$ cat src/rtl/input_debouncer_pkg.sv
// Shared definitions for the board input debouncer: the per-channel FSM
// state type and the stability-count computation (also used by the
// seven-segment refresh divider).
package input_debouncer_pkg;

   typedef enum logic {
      STABLE = 1'b0,
      PEND   = 1'b1
   } db_state_t;

   localparam int NUM_PBTN  = 6;
   localparam int NUM_SWTCH = 16;
   localparam int SIM_COUNT = 5;

   // Number of consecutive clocks an input must hold before it is accepted.
   function automatic int calc_count(input int clk_freq_hz,
                                     input int period_ms,
                                     input bit simulate);
      return simulate ? SIM_COUNT : (clk_freq_hz / 1000) * period_ms;
   endfunction

endpackage

$ cat src/rtl/input_debouncer_db_channel.sv
// One debounced input: two-flop synchronizer followed by a STABLE/PEND FSM
// with a stability counter. The output only follows the synchronized input
// after it has differed from the output for N consecutive clocks.
module db_channel
   import input_debouncer_pkg::*;
#(
   parameter int   N       = 5,
   parameter logic RST_VAL = 1'b0
) (
   input  logic clk,
   input  logic reset,
   input  logic din,
   output logic dout
);

   localparam int             CW       = $clog2(N);
   localparam logic [CW-1:0]  CNT_LAST = CW'(N - 1);

   logic          s1;
   logic          s2;
   db_state_t     state;
   db_state_t     state_nxt;
   logic [CW-1:0] cnt;
   logic [CW-1:0] cnt_nxt;
   logic          out_nxt;

   // Synchronizer; resets to the output value so release causes no count.
   always_ff @(posedge clk or negedge reset) begin
      if (!reset) begin
         s1 <= RST_VAL;
         s2 <= RST_VAL;
      end else begin
         s1 <= din;
         s2 <= s1;
      end
   end

   // State, counter and debounced output registers.
   always_ff @(posedge clk or negedge reset) begin
      if (!reset) begin
         state <= STABLE;
         cnt   <= '0;
         dout  <= RST_VAL;
      end else begin
         state <= state_nxt;
         cnt   <= cnt_nxt;
         dout  <= out_nxt;
      end
   end

   // Next-state: leave STABLE on any difference, return on bounce or acceptance.
   always_comb begin
      state_nxt = state;
      case (state)
         STABLE:  if (s2 != dout) state_nxt = PEND;
         PEND:    if ((s2 == dout) || (cnt == CNT_LAST)) state_nxt = STABLE;
         default: state_nxt = STABLE;
      endcase
   end

   // Counter and output update; the counter stops at N-1 and never wraps.
   always_comb begin
      cnt_nxt = cnt;
      out_nxt = dout;
      case (state)
         STABLE: begin
            cnt_nxt = (s2 != dout) ? CW'(1) : '0;
         end
         PEND: begin
            if (s2 == dout) begin
               cnt_nxt = '0;
            end else if (cnt == CNT_LAST) begin
               out_nxt = s2;
               cnt_nxt = '0;
            end else begin
               cnt_nxt = cnt + CW'(1);
            end
         end
         default: cnt_nxt = '0;
      endcase
   end

endmodule

$ cat src/rtl/input_debouncer.sv
// Debounces and synchronizes the 6 pushbuttons and 16 slide switches.
// Optional feature macro: DEBOUNCE_EDGE_EN adds pbtn_rise, a one-cycle
// pulse after each debounced pushbutton 0->1 transition.
module input_debouncer
   import input_debouncer_pkg::*;
#(
   parameter int         CLK_FREQ_HZ  = 75000000,
   parameter int         DEBOUNCE_MS  = 5,
   parameter int         SIMULATE     = 0,
   parameter logic [5:0] PB_RESET_VAL = 6'b000001
) (
   input  logic        clk,
   input  logic        reset,
   input  logic [5:0]  pbtn_in,
   input  logic [15:0] switch_in,
   output logic [5:0]  pbtn_db,
   output logic [15:0] swtch_db
`ifdef DEBOUNCE_EDGE_EN
   ,
   output logic [5:0]  pbtn_rise
`endif
);

   localparam int N = calc_count(CLK_FREQ_HZ, DEBOUNCE_MS, SIMULATE != 0);

   generate
      for (genvar i = 0; i < NUM_PBTN; i++) begin : g_pbtn
         db_channel #(.N(N), .RST_VAL(PB_RESET_VAL[i])) u_ch (
            .clk  (clk),
            .reset(reset),
            .din  (pbtn_in[i]),
            .dout (pbtn_db[i])
         );
      end
      for (genvar i = 0; i < NUM_SWTCH; i++) begin : g_swtch
         db_channel #(.N(N), .RST_VAL(1'b0)) u_ch (
            .clk  (clk),
            .reset(reset),
            .din  (switch_in[i]),
            .dout (swtch_db[i])
         );
      end
   endgenerate

`ifdef DEBOUNCE_EDGE_EN
   logic [5:0] pbtn_db_q;

   // Previous debounced value; reset matches pbtn_db so release gives no pulse.
   always_ff @(posedge clk or negedge reset) begin
      if (!reset) pbtn_db_q <= PB_RESET_VAL;
      else        pbtn_db_q <= pbtn_db;
   end

   assign pbtn_rise = pbtn_db & ~pbtn_db_q;
`endif

endmodule

$ cat config.mk
export PLATFORM = ihp-sg13g2
export DESIGN_NAME = input_debouncer
export DESIGN_NICKNAME = d
export VERILOG_FILES = /design/src/rtl/input_debouncer_pkg.sv /design/src/rtl/input_debouncer_db_channel.sv /design/src/rtl/input_debouncer.sv
export SDC_FILE = /design/constraint.sdc
export NUM_CORES = 1
export LEC_CHECK = 0
export ABC_AREA = 1
export BUFFER_PORTS_ARGS = -buffer_cell sg13g2_buf_2
export CORE_AREA = 18 18 307 310
export DETAILED_ROUTE_END_ITERATION = 6
export DIE_AREA = 0 0 325 328
export MAX_ROUTING_LAYER = Metal4
export PLACE_DENSITY = 0.71
export SLEW_MARGIN = 15
export SYNTH_ARGS = -nofsm -noshare
export SYNTH_HDL_FRONTEND = slang
export SYNTH_HIERARCHICAL = 1
export SYNTH_SLANG_ARGS = --single-unit
$ cat constraint.sdc
create_clock -name clk -period 1.3 [get_ports clk]
set_input_delay 0 -clock clk [delete_from_list [all_inputs] [get_ports clk]]
set_output_delay 0 -clock clk [all_outputs]
set_load 0.02 [all_outputs]
$ cat ihp-sg13g2_excerpts/config.mk
# Excerpt of ihp-sg13g2/config.mk
# The design's config.mk overrides what is set with ?=.
export DONT_USE_CELLS += \
sg13g2_lgcp_1 \
sg13g2_sighold \
sg13g2_slgcp_1 \
sg13g2_dfrbp_2
export MIN_ROUTING_LAYER    ?= Metal2
export MAX_ROUTING_LAYER    ?= Metal5
$ cat ihp-sg13g2_excerpts/tech.lef
# Excerpt of ihp-sg13g2/lef/sg13g2_tech.lef
LAYER Metal1
  TYPE ROUTING ;
  DIRECTION HORIZONTAL ;
  PITCH 0.42 ;
  WIDTH 0.16 ;
END Metal1
LAYER Metal2
  TYPE ROUTING ;
  DIRECTION VERTICAL ;
  PITCH 0.48 ;
  WIDTH 0.20 ;
END Metal2
LAYER Metal3
  TYPE ROUTING ;
  DIRECTION HORIZONTAL ;
  PITCH 0.42 ;
  WIDTH 0.20 ;
END Metal3
LAYER Metal4
  TYPE ROUTING ;
  DIRECTION VERTICAL ;
  PITCH 0.48 ;
  WIDTH 0.20 ;
END Metal4
LAYER Metal5
  TYPE ROUTING ;
  DIRECTION HORIZONTAL ;
  PITCH 0.42 ;
  WIDTH 0.20 ;
END Metal5
# Excerpt of ihp-sg13g2/lef/sg13g2_stdcell.lef
SITE CoreSite
  CLASS CORE ;
  SIZE 0.48 BY 3.78 ;
END CoreSite
$ cat ihp-sg13g2_excerpts/setRC.tcl
# Excerpt of ihp-sg13g2/setRC.tcl
# kohm/um and pF/um, for estimates until the routed wires are extracted.
set_layer_rc -layer Metal2 -resistance 2.53519E-03 -capacitance 1.69121E-04
set_layer_rc -layer Metal3 -resistance 1.54329E-03 -capacitance 1.82832E-04
set_layer_rc -layer Metal4 -resistance 6.31424E-04 -capacitance 1.66454E-04
set_layer_rc -layer Metal5 -resistance 6.84051E-04 -capacitance 8.57431E-05
set_wire_rc -signal -resistance 2.07259E-03 -capacitance 1.73072E-04
set_wire_rc -clock -resistance 2.48603E-03 -capacitance 1.44812E-04
$ cat ihp-sg13g2_excerpts/cells.lib
/* Parts of the Liberty data used for synthesis and timing (excerpt, values as in the source).
   Cells: for some kinds of gate, the type with the most total area after synthesis of the first
   run. Some cells of the worst setup path after synthesis of the first run are included. Some of
   that path's arcs have their delay table, in full. Other cells, attributes and tables are omitted.
   */
/* ihp-sg13g2/lib/sg13g2_stdcell_typ_1p20V_25C.lib */
library (sg13g2_stdcell_typ_1p20V_25C) {
  delay_model : table_lookup;
  capacitive_load_unit (1,pf);
  leakage_power_unit : "1pW";
  time_unit : "1ns";
  voltage_unit : "1V";
  nom_temperature : 25;
  nom_voltage : 1.2;
  operating_conditions (sg13g2_stdcell_typ_1p20V_25C) {
    process : 1;
    temperature : 25;
    voltage : 1.2;
  }
  lu_table_template (TIMING_DELAY_7x7ds1) {
    variable_1 : input_net_transition;
    variable_2 : total_output_net_capacitance;
  }
  cell (sg13g2_dfrbpq_1) {
    area : 48.9888;
    cell_leakage_power : 510.516;
    pin (Q) {
      direction : "output";
      function : "IQ";
    }
    pin (CLK) {
      direction : "input";
      capacitance : 0.00276968;
    }
    pin (D) {
      direction : "input";
      capacitance : 0.00141962;
    }
    pin (RESET_B) {
      direction : "input";
      capacitance : 0.00508666;
    }
    ff (IQ,IQN) {
      clear : "RESET_B'";
      clocked_on : "CLK";
      next_state : "D";
    }
  }
  cell (sg13g2_inv_1) {
    area : 5.4432;
    cell_leakage_power : 63.0032;
    pin (Y) {
      direction : "output";
      function : "!(A)";
    }
    pin (A) {
      direction : "input";
      capacitance : 0.00286745;
    }
  }
  cell (sg13g2_nand2_2) {
    area : 10.8864;
    pin (Y) {
      direction : "output";
      function : "!(A*B)";
      timing () {
        related_pin : "B";
        timing_sense : negative_unate;
        timing_type : combinational;
        cell_fall (TIMING_DELAY_7x7ds1) {
          index_1 ("0.0186, 0.0966, 0.174, 0.3294, 0.6408, 1.263, 2.5074");
          index_2 ("0.001, 0.0468, 0.078, 0.1296, 0.216, 0.36, 0.6");
          values ( \
            "0.0335398, 0.133185, 0.199677, 0.309473, 0.493418, 0.799786, 1.31017", \
            "0.0573555, 0.170153, 0.237361, 0.347459, 0.53152, 0.838136, 1.34871", \
            "0.0707263, 0.201703, 0.271956, 0.383336, 0.567648, 0.874229, 1.38559", \
            "0.0874377, 0.253501, 0.332187, 0.450887, 0.638709, 0.946017, 1.45676", \
            "0.109149, 0.33448, 0.431088, 0.567201, 0.771483, 1.08904, 1.60204", \
            "0.141235, 0.454795, 0.580609, 0.752435, 0.993675, 1.34648, 1.8855", \
            "0.190172, 0.620193, 0.797667, 1.02807, 1.33693, 1.76615, 2.37824" \
          );
        }
      }
    }
    pin (A) {
      direction : "input";
      capacitance : 0.00559162;
    }
    pin (B) {
      direction : "input";
      capacitance : 0.00571313;
    }
  }
  cell (sg13g2_nor3_1) {
    area : 9.072;
    cell_leakage_power : 95.0841;
    pin (Y) {
      direction : "output";
      function : "!(A+B+C)";
    }
    pin (A) {
      direction : "input";
      capacitance : 0.00301098;
    }
    pin (B) {
      direction : "input";
      capacitance : 0.00302226;
    }
    pin (C) {
      direction : "input";
      capacitance : 0.00289876;
    }
  }
  cell (sg13g2_nor3_2) {
    area : 16.3296;
    pin (Y) {
      direction : "output";
      function : "!(A+B+C)";
      timing () {
        related_pin : "C";
        timing_sense : negative_unate;
        timing_type : combinational;
        cell_rise (TIMING_DELAY_7x7ds1) {
          index_1 ("0.0186, 0.0966, 0.174, 0.3294, 0.6408, 1.263, 2.5074");
          index_2 ("0.001, 0.0468, 0.078, 0.1296, 0.216, 0.36, 0.6");
          values ( \
            "0.0462979, 0.253526, 0.390759, 0.617562, 0.997037, 1.62928, 2.68308", \
            "0.0695274, 0.282839, 0.420789, 0.648393, 1.02916, 1.66096, 2.71514", \
            "0.0837911, 0.313448, 0.451341, 0.678827, 1.05892, 1.69223, 2.74592", \
            "0.103388, 0.372808, 0.514885, 0.74282, 1.1224, 1.75539, 2.80949", \
            "0.131708, 0.469908, 0.631673, 0.872589, 1.25616, 1.88833, 2.94145", \
            "0.171893, 0.606864, 0.806901, 1.08925, 1.50625, 2.1514, 3.20189", \
            "0.229713, 0.794729, 1.05377, 1.40776, 1.91268, 2.63493, 3.73142" \
          );
        }
      }
    }
    pin (A) {
      direction : "input";
      capacitance : 0.00575969;
    }
    pin (B) {
      direction : "input";
      capacitance : 0.0057518;
    }
    pin (C) {
      direction : "input";
      capacitance : 0.00557185;
    }
  }
}
==> The excerpt's cells in the synthesized netlist of the first run <==
{ "synth_cells_by_type": {"columns": ["lib_cell", "n", "total_area_um2"], "rows": [
  ["dfrbpq_1", 506, 24788.3],
  ["nor3_1", 374, 3392.9],
  ["inv_1", 420, 2286.1],
  ["nor3_2", 66, 1077.8],
  ["nand2_2", 66, 718.5],
  ["types not in the excerpt (13)", 1057, 8939.5],
  ["all cells", 2489, 41203.2]
]} }

==> Worst setup path after synthesis of the first run, arc by arc <==
No wires, ideal clock.
{ "synth_launch": {"path_kind": "register to register", "launch_clock_arrival_ns": 0.0000} }
{ "synth_path_arcs": {"columns": ["lib_cell", "arc", "edge_in_out", "input_transition_ns", "fanout", "load_cap_pF", "arc_delay_ns"], "rows": [
  ["dfrbpq_1", "CLK -> Q", "rise -> rise", 0.0000, 3, 0.0120, 0.1794],
  ["nand2_2", "B -> Y", "rise -> fall", 0.0595, 3, 0.0111, 0.0694],
  ["nor3_2", "C -> Y", "fall -> rise", 0.0495, 4, 0.0118, 0.1049],
  ["nand4_1", "A -> Y", "rise -> fall", 0.1129, 3, 0.0111, 0.1722],
  ["nor3_2", "C -> Y", "fall -> rise", 0.1647, 4, 0.0118, 0.1359],
  ["nand4_1", "A -> Y", "rise -> fall", 0.1287, 3, 0.0137, 0.1998],
  ["nor3_2", "C -> Y", "fall -> rise", 0.1926, 4, 0.0151, 0.1583],
  ["nand2_2", "A -> Y", "rise -> fall", 0.1510, 2, 0.0077, 0.0773],
  ["nand2_2", "A -> Y", "fall -> rise", 0.0574, 1, 0.0027, 0.0326],
  ["nor2b_2", "B_N -> Y", "rise -> rise", 0.0237, 1, 0.0014, 0.0823]
]} }
{ "synth_path_end": {"arrival_time_ns": 1.2122, "required_time_ns": 1.1811, "setup_slack_ns": -0.0310} }

==> flow_summary.toml, run 1 <==
[outcome]
outcome = "finished, violations left"
violations = "max-fanout violations, negative setup slack"

[grt]
metal4_usage_pct = 0
gr-total-overflow = 0
grt_pass1_vias = 17900
grtUsageTotal_pct = 10.2
use_metal3_pct = 11.4
grt_pass1_wl_microns = 102000
grt_max_degree = 17
grt-busiest-layer = "Metal2"
antenna_found_initial = 0
metal2_usage_pct = 18.8

[setup_path]
critical_path.max_fanout = 4
crit_required_ns = 1.49
r2r_slack_ns = -0.13
ff2ff_path_depth = 10
startpoint_type = "register"
crit_path_end_kind = "register"
regToRegEndpoint = "g_swtch[11].u_ch/cnt[18]$_DFF_PN0_"
worst_ep_arrival_time_ns = 1.63
r2r_start = "g_swtch[11].u_ch/cnt[1]$_DFF_PN0_"
critPathKind = "register to register"

[cts]
cts_tree = "done"
cts.sinks = 506
h-tree-depth = 4
clk_latency_ns = 0.32
clk_path_buf_depth = 3
root_buffer = "buf_16"
cts_buffers = 81
path_clk_slew_ns = 0.02

[floorplan]
fp.dieArea_sq_mm = 0.107
fp.coreArea_sq_mm = 0.0840
start_util_pct = 49.1
rows = 77
ios = 46
die_h_microns = 328
die_w_microns = 325
taps = 0

[synthesis]
yosys.cell_types.count = 18
syn_inst = 2489
syn-num-nets = 2513
avgSynthCellArea_sq_um = 16.6
syn_area_sq_mm = 0.0412
synth-seq-cells = 506
yosysSeqAreaShare_pct = 60.2
yosys_warnings = 25

[placement]
gp_congestion = 0.580
dp_cells = 2777
hpwl_microns = 43100
place_area_sq_mm = 0.0435
port_buffers = 45

[sta]
tightest_slew_ns = 0.261
final-setup-viol-count = 51
slew_violations = 0
fin_hold_ws_ns = 0.148
worst_slack_ns = -0.135
fin_crit_sh_pct = 110
max-slew-margin-rel_pct = 89.6
drv_fanout = 1
finalHoldViolCount = 0
setup-tns-final_ns = -1.78
rsz0062_at_grt = "true"
finClkSkew_ns = 0.00591
finalCriticalPeriod_ns = 1.43
fmax_ghz = 0.697

[power]
internal_power_mw = 30.6
leakagePower_nw = 2440
seqPwrFrac_pct = 59.8
power.share.clock_pct = 38.3
power_density_mw_per_mm2 = 716
power.share.switching_pct = 14.1
ir_drop_mv = 13.0
power_mw = 35.6
p_switching_mw = 5.01
power_frac_comb_pct = 2.0

[route]
drc = 0
routed_wl_microns = 62400
drt_iter0_drc = 729
ant_nets = 0
wl_per_cell_microns = 20.5
firstDrtPassIters = 5
vias = 17600
via_per_inst = 5.79

[cells_and_area]
regArea_sq_mm = 0.0249
fill_cells = 4286
final_area_sq_mm = 0.0498
final_nets = 3068
drive_gt1_share_pct = 21.3
stdcell_count = 3043
multi_input_area_sq_mm = 0.0147
antenna_cells = 0
area_delta_synth_final_pct = 20.8

[worst_hold_path]
hp-class = "input pin to register"
min_from = "pbtn_in[1]"
min_to = "g_pbtn[1].u_ch/s1$_DFF_PN0_"
hold_depth = 2

[job]
cap_violations = 0
==> cell type report <==
cell class                      instances  share of cell area, %
Clock buffer                           82                   7.47
Timing Repair Buffer                  472                   7.99
Inverter                              420                   4.89
Multi-Input combinational cell       1563                   29.6
Sequential cell                       506                   50.0
==> power by group through the flow <==
stage / clock network, mW / logic [mW] / registers [mW]
6_report: 13.6 / 0.697 / 21.3
3_3_place_gp: 0 / 0.608 / 21.4
5_1_grt: 14.4 / 0.786 / 21.3
2_1_floorplan: 0 / 0.208 / 21.4
3_5_place_dp: 0 / 0.624 / 21.4
4_1_cts: 13.8 / 0.677 / 21.3
==> sequential cells by signal, indices dropped and copies added, names as in the netlist <==
name	flops
g_swtch.u_ch/s2	16
g_swtch.u_ch/state	16
g_swtch.u_ch/dout	16
g_swtch.u_ch/cnt	304
g_swtch.u_ch/s1	16
g_pbtn.u_ch/s1	6
g_pbtn.u_ch/dout	6
g_pbtn.u_ch/cnt	114
g_pbtn.u_ch/state	6
g_pbtn.u_ch/s2	6
==> placed cells by master, fill, tap and decap left out <==
cell           instances
nor2b_2               24
and2_2                 4
nand2_1              185
and2_1                39
inv_4                  9
nor3_1               320
nor4_1                22
buf_16                82
nand3_1               44
mux2_1                21
inv_1                358
buf_2                149
buf_1                295
nand2_2              102
nor2_1               439
buf_4                  1
dfrbpq_2              54
a21oi_1               22
dlygate4sd3_1         23
xor2_1                22
nor3_2               120
o21ai_1               45
nor2_2                45
nand4_1               66
inv_2                 53
dfrbpq_1             452
buf_8                  4
nor2b_1               43
==> worst max-delay path: stages (launching register included) <==
cell	delay, ns
dfrbpq_2	0.18
nand2_2	0.06
nor3_2	0.11
nand4_1	0.22
nor3_2	0.13
nand4_1	0.13
buf_1	0.10
nor3_2	0.15
nand2_2	0.09
nand2_2	0.03
nor2b_2	0.09
==> synth_stat cells <==
cell	count	share of area (%)
nor2b_2	22	0.68
nand3_1	44	0.97
and2_1	43	0.95
nor3_2	66	2.6
nand2_2	66	1.7
nor2_1	462	8.1
nor2b_1	45	0.99
inv_1	420	5.5
nor4_1	22	0.58
a21oi_1	22	0.48
nor3_1	374	8.2
o21ai_1	45	0.99
nand4_1	66	1.7
xor2_1	22	0.78
nor2_2	22	0.58
dfrbpq_1	506	60
nand2_1	221	3.9
mux2_1	21	0.92
==> logic make-up (layout without fill, tap and decap cells) <==
family                 after synthesis  after routing  synth area share (%)
AND/OR/NAND/NOR                   1453           1453                  31.1
flip-flops                         506            506                  60.2
buffers and inverters              420            974                  5.55
AO/OA/AOI/OAI                       67             67                  1.48
XOR/XNOR                            22             22                 0.775
multiplexers                        21             21                 0.925
==> metal layers <==
layer	wire length (microns)	part of all wire, %	vias up
Metal5	0	0	-
Metal4	901	1.4	0
Metal3	25300	40	218
Metal2	36300	58	7880
Metal1	-	-	9531
==> worst max-delay path by stage <==
| stage | startpoint | end | slack (ns) | depth (start not counted) |
|---|---|---|---|---|
| after floorplan | g_swtch[9].u_ch/cnt[0]$_DFF_PN0_ | g_swtch[9].u_ch/cnt[18]$_DFF_PN0_ | -0.03 | 9 |
| after global placement | g_pbtn[3].u_ch/cnt[0]$_DFF_PN0_ | g_pbtn[3].u_ch/cnt[16]$_DFF_PN0_ | -0.0002 | 10 |
| after detailed placement | g_swtch[14].u_ch/cnt[1]$_DFF_PN0_ | g_swtch[14].u_ch/cnt[16]$_DFF_PN0_ | -0.06 | 10 |
| after CTS | g_swtch[2].u_ch/cnt[2]$_DFF_PN0_ | g_swtch[2].u_ch/cnt[18]$_DFF_PN0_ | -0.03 | 10 |
| after global routing | g_pbtn[1].u_ch/cnt[1]$_DFF_PN0_ | g_pbtn[1].u_ch/cnt[18]$_DFF_PN0_ | -0.22 | 10 |
| final | g_swtch[11].u_ch/cnt[1]$_DFF_PN0_ | g_swtch[11].u_ch/cnt[18]$_DFF_PN0_ | -0.13 | 10 |
==> timing repair <==
action | 4_1_cts | 5_1_grt
gates resized for setup | 34 | 277
setup endpoints to repair | 22 | 164
setup buffers | 54 | 124
hold buffers | 23 | 0
pin swaps | 23 | 86
endpoints found under the hold margin | 24 | 0
==> per-stage QoR <==
stage | worst slack [ns] | utilization (%)
floorplan | -0.0310 | -
global placement | -0.000156 | 51.8
detailed placement | -0.0560 | 51.8
CTS | -0.0334 | 57.2
global route | -0.221 | 59.3
finish | -0.135 | 59.3
Note: power is estimated with default switching activity, not from simulation.
==> run 2: changes to the inputs <==
--- a/config.mk
+++ b/config.mk
@@ -8,10 +8,11 @@
 export ABC_AREA = 1
 export BUFFER_PORTS_ARGS = -buffer_cell sg13g2_buf_2
 export CORE_AREA = 18 18 307 310
+export CTS_BUF_LIST = sg13g2_buf_16
 export DETAILED_ROUTE_END_ITERATION = 6
 export DIE_AREA = 0 0 325 328
 export MAX_ROUTING_LAYER = Metal4
-export PLACE_DENSITY = 0.71
+export PLACE_DENSITY = 0.68
 export SLEW_MARGIN = 15
 export SYNTH_ARGS = -nofsm -noshare
 export SYNTH_HDL_FRONTEND = slang
==> constraint.sdc (replaced) <==
create_clock -name clk -period 1.4 [get_ports clk]
set_input_delay 0 -clock clk [delete_from_list [all_inputs] [get_ports clk]]
set_output_delay 0 -clock clk [all_outputs]
set_load 0.02 [all_outputs]
==> flow_summary.toml, run 2 (synthesis gave the netlist of run 1 again) <==
[outcome]
outcome = "finished, violations left"
violations = "max-fanout violations, negative setup slack"

[cts]
clk_latency_ns = 0.32
path_clk_slew_ns = 0.02
cts_tree = "done"
cts.sinks = 506
clk_path_buf_depth = 3
root_buffer = "buf_16"
cts_buffers = 81
h-tree-depth = 4

[route]
ant_nets = 0
via_per_inst = 5.81
drt_iter0_drc = 747
routed_wl_microns = 59400
wl_per_cell_microns = 20.1
drc = 0
vias = 17200
firstDrtPassIters = 5

[setup_path]
path_cells = "nand2_2 -> nor3_2 -> nand4_1 -> nor3_2 -> nand4_1 -> buf_2 -> nor2_2 -> and2_1 -> nor2_2 -> nor3_2"
endpoint = "g_swtch[4].u_ch/cnt[16]$_DFF_PN0_"
crit_required_ns = 1.58
regToRegEndpoint = "g_swtch[4].u_ch/cnt[16]$_DFF_PN0_"
cpMaxStageDelayCell = "nand4_1"
critPathBufInv = 1
crit_family = "simple AND/OR/NAND/NOR gates"
critPathMostFrequentCell = "nor3_2"
critPathKind = "register to register"
worst_ep_arrival_time_ns = 1.64
cp.depth = 10
crit_start = "g_swtch[4].u_ch/cnt[0]$_DFF_PN0_"
r2r_start = "g_swtch[4].u_ch/cnt[0]$_DFF_PN0_"
r2r_slack_ns = -0.06
critical_path.max_fanout = 3
crit_path_end_kind = "register"
startpoint_type = "register"
critPathMaxStageDelay_ns = 0.19
ff2ff_path_depth = 10

[sta]
worst_slack_ns = -0.0564
fin_crit_sh_pct = 104
max-slew-margin-rel_pct = 89.5
fmax_ghz = 0.687
finalHoldViolCount = 0
finClkSkew_ns = 0.00963
slew_violations = 0
final-setup-viol-count = 4
fin_hold_ws_ns = 0.137
finalCriticalPeriod_ns = 1.46
tightest_slew_ns = 0.264
drv_fanout = 1
rsz0062_at_grt = "true"

[power]
power.share.clock_pct = 38.3
power_frac_comb_pct = 1.8
leakagePower_nw = 2500
ir_drop_mv = 11.5
power_density_mw_per_mm2 = 683
seqPwrFrac_pct = 59.9
internal_power_mw = 28.4
power.share.switching_pct = 14.0
p_switching_mw = 4.63

[floorplan]
ios = 46
taps = 0
fp.coreArea_sq_mm = 0.0840
die_h_microns = 328
rows = 77
die_w_microns = 325
fp.dieArea_sq_mm = 0.107
start_util_pct = 49.1

[cells_and_area]
stdcell_count = 2951
drive_gt1_share_pct = 14.6
largestRegisters = "g_swtch.u_ch/cnt: 304 flops, g_pbtn.u_ch/cnt: 114 flops"
final_common_cell = "dfrbpq_1"
area_delta_synth_final_pct = 17.5
antenna_cells = 0
final_nets = 2976
final_cell_mix = "dfrbpq_1, nor2_1, inv_1"
largest_register = "g_swtch.u_ch/cnt"
largest_reg_flops = 304

[grt]
grt_max_degree = 17
antenna_found_initial = 0
grt_pass1_wl_microns = 98100
grt_pass1_vias = 17300
gr-total-overflow = 0
grtUsageTotal_pct = 9.81

[worst_hold_path]
hp-class = "input pin to async pin"

[placement]
gp_congestion = 0.585
port_buffers = 45
dp_cells = 2741
hpwl_microns = 42100

[job]
cap_violations = 0
## run 2: cell types whose count changed in the layout (fill, tap and decap cells not counted), sizes merged
cell         before  now
dlygate4sd3      23   22
buf             531  440
## run 2: worst register-to-register path: cells and delay by family (launching register included)
family,cells,stage delay (ns)
buffers and inverters,1,0.13
flip-flops,1,0.18
AND/OR/NAND/NOR,9,1.01
## run 2: metrics by stage
step | utilization (%) | setup WS, ns | power, mW | instance area, sq um | setup TNS [ns]
global placement | 51.4 | 0.0928 | 20.4 | 43200 | 0
global route | 57.6 | -0.180 | 33.8 | 48400 | -4.20
floorplan | - | 0.0690 | 20.1 | 41200 | 0
finish | 57.6 | -0.0564 | 33.0 | 48400 | -0.143
CTS | 56.3 | 0.000188 | 33.2 | 47300 | 0
detailed placement | 51.5 | 0.0388 | 20.5 | 43200 | 0
## run 2: how the worst min path moves through the flow
| stage | depth (start not counted) | end | slack (ns) |
|---|---|---|---|
| 2_1_floorplan | 0 | g_pbtn[1].u_ch/s1$_DFF_PN0_ | 0.03 |
| 3_3_place_gp | 1 | g_swtch[0].u_ch/s1$_DFF_PN0_ | 0.09 |
| 3_5_place_dp | 1 | g_swtch[5].u_ch/s1$_DFF_PN0_ | 0.09 |
| 4_1_cts | 2 | g_swtch[3].u_ch/s1$_DFF_PN0_ | 0.05 |
| 5_1_grt | 2 | g_swtch[3].u_ch/s1$_DFF_PN0_ | 0.08 |
| 6_report | 2 | g_swtch[6].u_ch/s1$_DFF_PN0_ | 0.14 |
## run 2: layer usage
metal	vias to the layer above	GRT usage, %	routed length [microns]
Metal5	-	-	0
Metal4	0	0	915
Metal3	224	11.1	24800
Metal2	7591	17.9	33600
Metal1	9337	-	-
## run 2: final cells by class
cell class                 count  area, sq um
multi-input combinational   1563        14300
clock buffer                  82         3720
inverter                     420         2320
fill                        4387        35600
timing repair buffer         380         3170
sequential                   506        24900
## run 2: power groups by stage
stage / combinational (mW) / sequential, mW / clock (mW)
6_report: 0.607 / 19.8 / 12.7
5_1_grt: 0.687 / 19.8 / 13.4
4_1_cts: 0.598 / 19.7 / 12.9
3_5_place_dp: 0.555 / 19.9 / 0
3_3_place_gp: 0.542 / 19.9 / 0
2_1_floorplan: 0.194 / 19.9 / 0
## run 2: repair_timing
item | in CTS | in global routing
gates resized for setup | 0 | 110
hold endpoints to repair | 22 | 0
hold buffers | 22 | 0
endpoints found under the setup margin | 0 | 62
setup buffers | 0 | 106
